[config.mk]
export PLATFORM = ihp-sg13g2
export DESIGN_NAME = animation_scene_sequencer
export DESIGN_NICKNAME = d
export VERILOG_FILES = /design/src/rtl/animation_scene_sequencer.sv
export SDC_FILE = /design/constraint.sdc
export NUM_CORES = 1
export LEC_CHECK = 0
export BUFFER_PORTS_ARGS = -buffer_cell sg13g2_buf_2
export CORE_MARGIN = 25
export CORE_UTILIZATION = 36
export CTS_BUF_LIST = sg13g2_buf_2
export DETAILED_ROUTE_END_ITERATION = 6
export PLACE_DENSITY = 0.61
export SYNTH_ARGS = -nofsm -noshare
export SYNTH_HDL_FRONTEND = slang
export SYNTH_SLANG_ARGS = --single-unit
[constraint.sdc]
create_clock -name clk -period 1.85 [get_ports clk]
set_input_delay 0.0925 -clock clk [delete_from_list [all_inputs] [get_ports clk]]
set_output_delay 0.0925 -clock clk [all_outputs]
set_load 0.02 [all_outputs]
[src/rtl/animation_scene_sequencer.sv]
// animation_scene_sequencer: steps the display through NUM_SCENES scenes.
// A scene ends when the ten-second timer reports done or when skip is pulsed.
// Between scenes there is a one-cycle GAP with timer_en low, which clears the timer.
// The block also generates the frame-rate tick and the per-scene frame count.
// Optional feature: define ANIM_LOOP_EN to loop the sequence until stop.
// With the macro defined, finished pulses once per completed pass.
module animation_scene_sequencer #(
  parameter int unsigned CLK_HZ     = 100_000_000,
  parameter int unsigned FRAME_HZ   = 10,
  parameter int unsigned NUM_SCENES = 4
) (
  input  logic       clk,
  input  logic       rst,
  input  logic       start,
  input  logic       stop,
  input  logic       skip,
  input  logic       timer_done,
  output logic       timer_en,
  output logic [3:0] scene,
  output logic [7:0] frame,
  output logic       frame_tick,
  output logic       busy,
  output logic       finished
);

  localparam int unsigned DIV   = CLK_HZ / FRAME_HZ;
  localparam int unsigned DIV_W = (DIV > 1) ? $clog2(DIV) : 1;

  localparam logic [DIV_W-1:0] DIV_LAST   = DIV_W'(DIV - 1);
  localparam logic [DIV_W-1:0] DIV_ONE    = DIV_W'(1);
  localparam logic [3:0]       LAST_SCENE = 4'(NUM_SCENES - 1);

  typedef enum logic [1:0] {
    StIdle,
    StPlay,
    StGap,
    StFinish
  } state_e;

  state_e           state_q, state_d;
  logic [3:0]       scene_q, scene_d;
  logic [7:0]       frame_q, frame_d;
  logic [DIV_W-1:0] div_q, div_d;
  logic             fin_q, fin_d;

  logic sync1_q, sync2_q, sync3_q;
  logic done_evt;

  // Bring timer_done into the clk domain; sync3 holds the previous value for edge detect.
  always_ff @(posedge clk or posedge rst) begin
    if (rst) begin
      sync1_q <= 1'b0;
      sync2_q <= 1'b0;
      sync3_q <= 1'b0;
    end else begin
      sync1_q <= timer_done;
      sync2_q <= sync1_q;
      sync3_q <= sync2_q;
    end
  end

  // One event per low->high edge. A held-high input produces only one event.
  assign done_evt = sync2_q & ~sync3_q;

  // State, scene, frame, divider and finished-pulse registers.
  always_ff @(posedge clk or posedge rst) begin
    if (rst) begin
      state_q <= StIdle;
      scene_q <= 4'd0;
      frame_q <= 8'd0;
      div_q   <= '0;
      fin_q   <= 1'b0;
    end else begin
      state_q <= state_d;
      scene_q <= scene_d;
      frame_q <= frame_d;
      div_q   <= div_d;
      fin_q   <= fin_d;
    end
  end

  // Next-state logic. Priority is stop > skip > done_evt.
  // skip and done_evt have the same effect.
  always_comb begin
    state_d = state_q;
    scene_d = scene_q;
    frame_d = frame_q;
    div_d   = div_q;
    fin_d   = 1'b0;

    case (state_q)
      StIdle: begin
        scene_d = 4'd0;
        frame_d = 8'd0;
        div_d   = '0;
        // start together with stop leaves the block idle.
        if (start && !stop) begin
          state_d = StPlay;
        end
      end

      StPlay: begin
        if (stop) begin
          state_d = StIdle;
          scene_d = 4'd0;
          frame_d = 8'd0;
          div_d   = '0;
        end else if (skip || done_evt) begin
          // A scene change takes precedence over a coincident frame tick.
          frame_d = 8'd0;
          div_d   = '0;
          if (scene_q < LAST_SCENE) begin
            state_d = StGap;
            scene_d = scene_q + 4'd1;
          end else begin
`ifdef ANIM_LOOP_EN
            // Wrap to scene 0 through GAP so the timer still gets cleared.
            state_d = StGap;
            scene_d = 4'd0;
            fin_d   = 1'b1;
`else
            state_d = StFinish;
            scene_d = 4'd0;
            fin_d   = 1'b1;
`endif
          end
        end else if (div_q == DIV_LAST) begin
          div_d   = '0;
          frame_d = frame_q + 8'd1;
        end else begin
          div_d = div_q + DIV_ONE;
        end
      end

      StGap: begin
        div_d = '0;
        if (stop) begin
          state_d = StIdle;
          scene_d = 4'd0;
          frame_d = 8'd0;
        end else begin
          state_d = StPlay;
        end
      end

      StFinish: begin
        state_d = StIdle;
        scene_d = 4'd0;
        frame_d = 8'd0;
        div_d   = '0;
      end

      default: begin
        state_d = StIdle;
        scene_d = 4'd0;
        frame_d = 8'd0;
        div_d   = '0;
      end
    endcase
  end

  // Outputs are decoded from registered state, so reset clears them immediately.
  always_comb begin
    timer_en   = (state_q == StPlay);
    busy       = (state_q == StPlay) || (state_q == StGap);
    frame_tick = (state_q == StPlay) && (div_q == DIV_LAST);
    scene      = scene_q;
    frame      = frame_q;
    finished   = fin_q;
  end

endmodule
# Yosys cells after proc, flatten, opt, wreduce, memory -nomap -nowiden
# Index checks and enable logic that the tools add are counted.
dict set report classes {
  n_addsub 3
  n_shift 0
  magnitude_cmp 1
  n_mux 24
  div 0
  bitwise_logic 2
  eq_ne 8
  n_mul 0
  reduce_logical 11
}
# cell count
set op_table {}
lappend op_table {{24-bit 2-to-1 mux} 3}
lappend op_table {{24-bit one-hot mux with 2 select lines} 1}
lappend op_table {{8-bit 2-to-1 mux} 4}
lappend op_table {{24-bit by 1-bit adder with 24-bit output (second input constant)} 1}
lappend op_table {{24-bit equality test (second input constant)} 1}
lappend op_table {{8-bit one-hot mux with 3 select lines} 1}
lappend op_table {{4-bit 2-to-1 mux} 4}
lappend op_table {{4-bit one-hot mux with 3 select lines} 1}
lappend op_table {{8-bit by 1-bit adder with 8-bit output (second input constant)} 1}
lappend op_table {{2-bit one-hot mux with 4 select lines} 1}
lappend op_table {{1-bit 2-to-1 mux} 6}
lappend op_table {{2-bit 2-to-1 mux} 3}
lappend op_table {{2-bit AND reduction} 3}
lappend op_table {{4-bit by 1-bit adder with 4-bit output (second input constant)} 1}
lappend op_table {{2-bit equality test (second input constant)} 2}
lappend op_table {{4-bit by 2-bit < comparator with 1-bit output (second input constant)} 1}
lappend op_table {{2-bit != test (second input constant)} 2}
lappend op_table {{4-bit by 2-bit != test with 1-bit output (second input constant)} 1}
lappend op_table {{3-bit by 2-bit != test with 1-bit output (second input constant)} 1}
lappend op_table {{3-bit OR reduction} 1}
lappend op_table {{2-bit by 1-bit equality test with 1-bit output (second input constant)} 1}
lappend op_table {{1-bit logical AND} 2}
lappend op_table {{2-bit zero test} 1}
lappend op_table {{1-bit logical OR} 2}
lappend op_table {{other kinds (4)} 4}
dict set report totals {
  ff_bits 42
  ram_bits 0
  latch_bits 0
  memories 0
  romBits 0
  out_inout_bits 16
}

# Logic depth before layout (Yosys ltp)
dict set report logic_depth {
  depth_word 6
  ltp_mapped 6
  mapped_depth_nobuf 5
}

# Worst setup path after synthesis
# OpenSTA, ideal clock, no wires.
dict set report synth_timing {
  path_type {reg2reg}
  from {reg div_q[1]}
  to {reg div_q[22]}
  setup_time_ps 126
  path_buffers 0
  path_slack_ps 621
  t_arrival_ps 1102
  path_stages_with_launch 6
  path_cell_list {dfrbpq_1 nand4_1 nor4_2 nand3_1 or3_1 a21oi_1}
}
dict set report synth_between {
  elab_chain_cells 5
  elab_cells_between_ends 6
  classes_between {add/sub: 1; eq/ne: 1; mux: 4}
}
# element line_no
set synth_rtl {}
lappend synth_rtl {{from (decl)} 43} ;# logic [DIV_W-1:0] div_q, div_d;
lappend synth_rtl {{from (signal assigned)} 77} ;# div_q <= div_d;
lappend synth_rtl {{24-bit by 1-bit adder with 24-bit output / 24-bit equality test (equally long branches)} {131, 127}}
lappend synth_rtl {{24-bit 2-to-1 mux (*)} 127} ;# end else if (div_q == DIV_LAST) begin
lappend synth_rtl {{24-bit 2-to-1 mux (*)} 108} ;# end else if (skip || done_evt) begin
lappend synth_rtl {{24-bit 2-to-1 mux (*)} 103} ;# if (stop) begin
lappend synth_rtl {{24-bit one-hot mux with 2 select lines (*)} 91} ;# case (state_q)
lappend synth_rtl {{net div_d[22]} 43}
# Mark *: on every way through the listed nets, which the timed path passes. The rest lies on a longest branch.
# A chain may end at the register's enable or synchronous reset.

# Worst setup path after layout
dict set report layout_timing {
  from {reg div_q[0]}
  to {out frame_tick}
}
dict set report layout_between {
  elab_chain_cells 2
}
# element line_no
set layout_rtl {}
lappend layout_rtl {{24-bit equality test} 166} ;# frame_tick = (state_q == StPlay) && (div_q == DIV_LAST);
lappend layout_rtl {{1-bit logical AND} 166}
lappend layout_rtl {{to (decl)} 21} ;# output logic frame_tick,
# No other way between the ends.

==> impl_metrics.tcl <==
set metrics [dict create \
    status "completed" \
    dp_cells 248 \
    rows 26 \
    syn-mean-instance-area_sq_um 17.0 \
    stdcell_area_sq_um 4050 \
    cp_slowest_cell "nand4_1" \
    synth_seq_cells 40 \
    metal2_usage 0.0969 \
    fin_skew_ps 11.5 \
    grt_use_total 0.0378 \
    cts_tree "built" \
    max_freq_mhz 642 \
    cts_setup_buffers 0 \
    slew_viol_final 0 \
    grt_max_degree 9 \
    h-tree-depth 3 \
    p_switching_mw 0.220 \
    crit_top_cell "and4_1" \
    seqPwrFrac 0.780 \
    drtIter0Drc 69 \
    fill_cells 616 \
    required_ps 1760 \
    clkPwrFrac 0.185 \
    area_growth_pct 10.1 \
    cts_resized 0 \
    tns_ps 0 \
    dp_slack_ps 342 \
    crit_path_max_fanout 6 \
    fp.dieH_um 151 \
    rrSetupSlack_ps 390 \
    die_w_um 151 \
    ys_warn_count 1 \
    wirelength_um 5840 \
    worst_slack_ps 293 \
    clk-insertion-delay-late_ps 250 \
    final_cell_mix "40 x dfrbpq_1, 32 x nor2_1, 28 x buf_2, 18 x buf_1, 17 x nand2_1" \
    cts-root-buf "buf_2" \
    hold_viol 0 \
    slowest_delay_ps 280 \
    seq_area_sq_um 1960 \
    peakVddDrop_v 0.00301 \
    grt.overflow.total 0 \
    initial_core_util 0.373 \
    synth_top_area_share 0.532 \
    netlist_area_sq_um 3680 \
    taps 0 \
    antenna_cells 0 \
    mostFrequentLayoutCell "dfrbpq_1" \
    drcViolationCount 0 \
    post_drt_via_cell_ratio 6.18 \
    synth_cells 217 \
    synth_top_cell_by_area "dfrbpq_1" \
    via_count 1601 \
    io_pins 22 \
    ant_nets 0 \
    leakagePower_nw 375 \
    combPwrFrac 0.035 \
    slew-limit-headroom 0.870 \
    instances_no_fill 259 \
    synthTopCellsByArea "dfrbpq_1 53%, nor2_1 6.3%, xor2_1 5.5%" \
    cts_buffers 9 \
    dpl-instance-area_sq_um 3940 \
    cp.arrival_ps 1460 \
    worstMarginPinSlew_ps 325 \
    place.gp.congestion 0.456 \
    path_cells "and4_1 -> and4_1 -> nand4_1 -> nor2_1 -> buf_2" \
    end_kind "primary output" \
    clk_pin_slew_ps 50 \
    hold_class "input pin to async pin" \
    power.share.switching 0.147 \
    synth_cell_types 27 \
    place_hpwl_um 4290 \
    grt.metal4_usage 0 \
    cap_violations 0 \
    nets 267 \
    internal_power_mw 1.28 \
    wl_per_cell_um 22.6 \
    crit_path_start_kind "register" \
    setup_viol 0 \
    ys_seq_area_frac 0.532 \
    gr-usage-metal3 0.0588 \
    p_per_area_nw_per_um2 371 \
    worstSetupPathType "register to primary output" \
    layout_min_cycle_time_ps 1560 \
    dr.pass1.iters 4 \
    grt_pass1_wl_um 9680 \
    multiInputGateArea_sq_um 1630 \
    drv_fanout 0 \
    antenna_found_initial 0 \
    core_area_sq_um 9860 \
    post-route-period-util 0.842 \
    busiest_layer "Metal2" \
    rsz0062_at_grt "false" \
    grt_pass1_vias 1623 \
    drive_gt1_frac 0.112 \
    dieArea_sq_um 22800 \
    numPortBuffers 19 \
    cts.sinks 40 \
    clockBufferDepth 2 \
]
[state kept, by name (all words and copies together), names as in the netlist]
| register | count |
|---|---|
| state_q | 2 |
| sync3_q | 1 |
| scene | 2 |
| sync2_q | 1 |
| finished | 1 |
| sync1_q | 1 |
| frame | 8 |
| div_q | 24 |
[through the flow]
step,power [mW],hold slack [ps],utilization
3_3_place_gp,1.24,184,0.399
5_1_grt,1.55,64.4,0.411
3_5_place_dp,1.24,184,0.399
2_1_floorplan,1.22,125,-
6_report,1.50,90.2,0.411
4_1_cts,1.51,83.5,0.411
[area by class of cell]
| class | instances | area share |
|---|---|---|
| sequential | 40 | 0.484 |
| multi-input combinational | 163 | 0.402 |
| timing repair buffer | 39 | 0.0828 |
| clock buffer | 9 | 0.0202 |
| inverter | 6 | 0.00806 |
| tie | 2 | 0.00358 |
[metal layers]
layer	wire length (um)	share of wire	up-vias
Metal1	-	-	867
Metal2	3090	0.53	719
Metal3	2660	0.46	15
Metal4	89	0.015	0
Metal5	0	0	-
[power by group through the flow]
stage	Sequential (mW)	Clock, mW	Combinational, mW
floorplan	1.19	0	0.0295
global placement	1.19	0	0.0502
detailed placement	1.19	0	0.0502
CTS	1.17	0.289	0.0528
global route	1.17	0.326	0.0587
finish	1.17	0.278	0.0521
[path summary, 6_finish.rpt]
| check | depth (start not counted) | start | endpoint |
|---|---|---|---|
| worst max-delay path | 5 | div_q[0]$_DFF_PP0_ | frame_tick |
| worst min-delay path | 2 | rst | sync1_q$_DFF_PP0_ |
| worst max register to register | 6 | div_q[0]$_DFF_PP0_ | div_q[10]$_DFF_PP0_ |
| worst min register to register | 0 | sync1_q$_DFF_PP0_ | sync2_q$_DFF_PP0_ |
| max in group asynchronous | 4 | rst | div_q[10]$_DFF_PP0_ |
| min in group clk | 4 | start | state_q[0]$_DFFE_PP0P_ |
[repair_timing]
item,in CTS,in global routing
endpoints found under the setup margin,0,0
endpoints found under the hold margin,2,0
hold buffers,2,0
[cells in the mapped netlist]
master    count
and3_1        1
or2_1         4
and2_1        5
nand2b_1      7
nand4_1      13
nand3b_1      1
xor2_1       14
nand3_1       9
nor2_1       32
dfrbpq_1     40
buf_1         5
a21o_1        1
a21oi_1       8
nand2_1      17
nor2b_1       5
o21ai_1      11
xnor2_1       9
inv_1         6
nor3_1        6
buf_2         2
or4_1         1
or3_1         1
tielo         1
nor4_2        1
and4_1        7
a22oi_1       4
nor4_1        6
[critical path, delay by kind of cell (launching register included)]
kind | cells | cell delay (ps)
buffers and inverters | 1 | 120
DFF | 1 | 240
and+or+nand+nor | 4 | 850
[logic make-up after synthesis]
family          share of synthesized area
flops                               0.532
xor+xnor                           0.0907
other cells                       0.00197
buf+inv                            0.0237
simple gates                        0.289
compound gates                     0.0621
(Power assumes the default switching activity.)
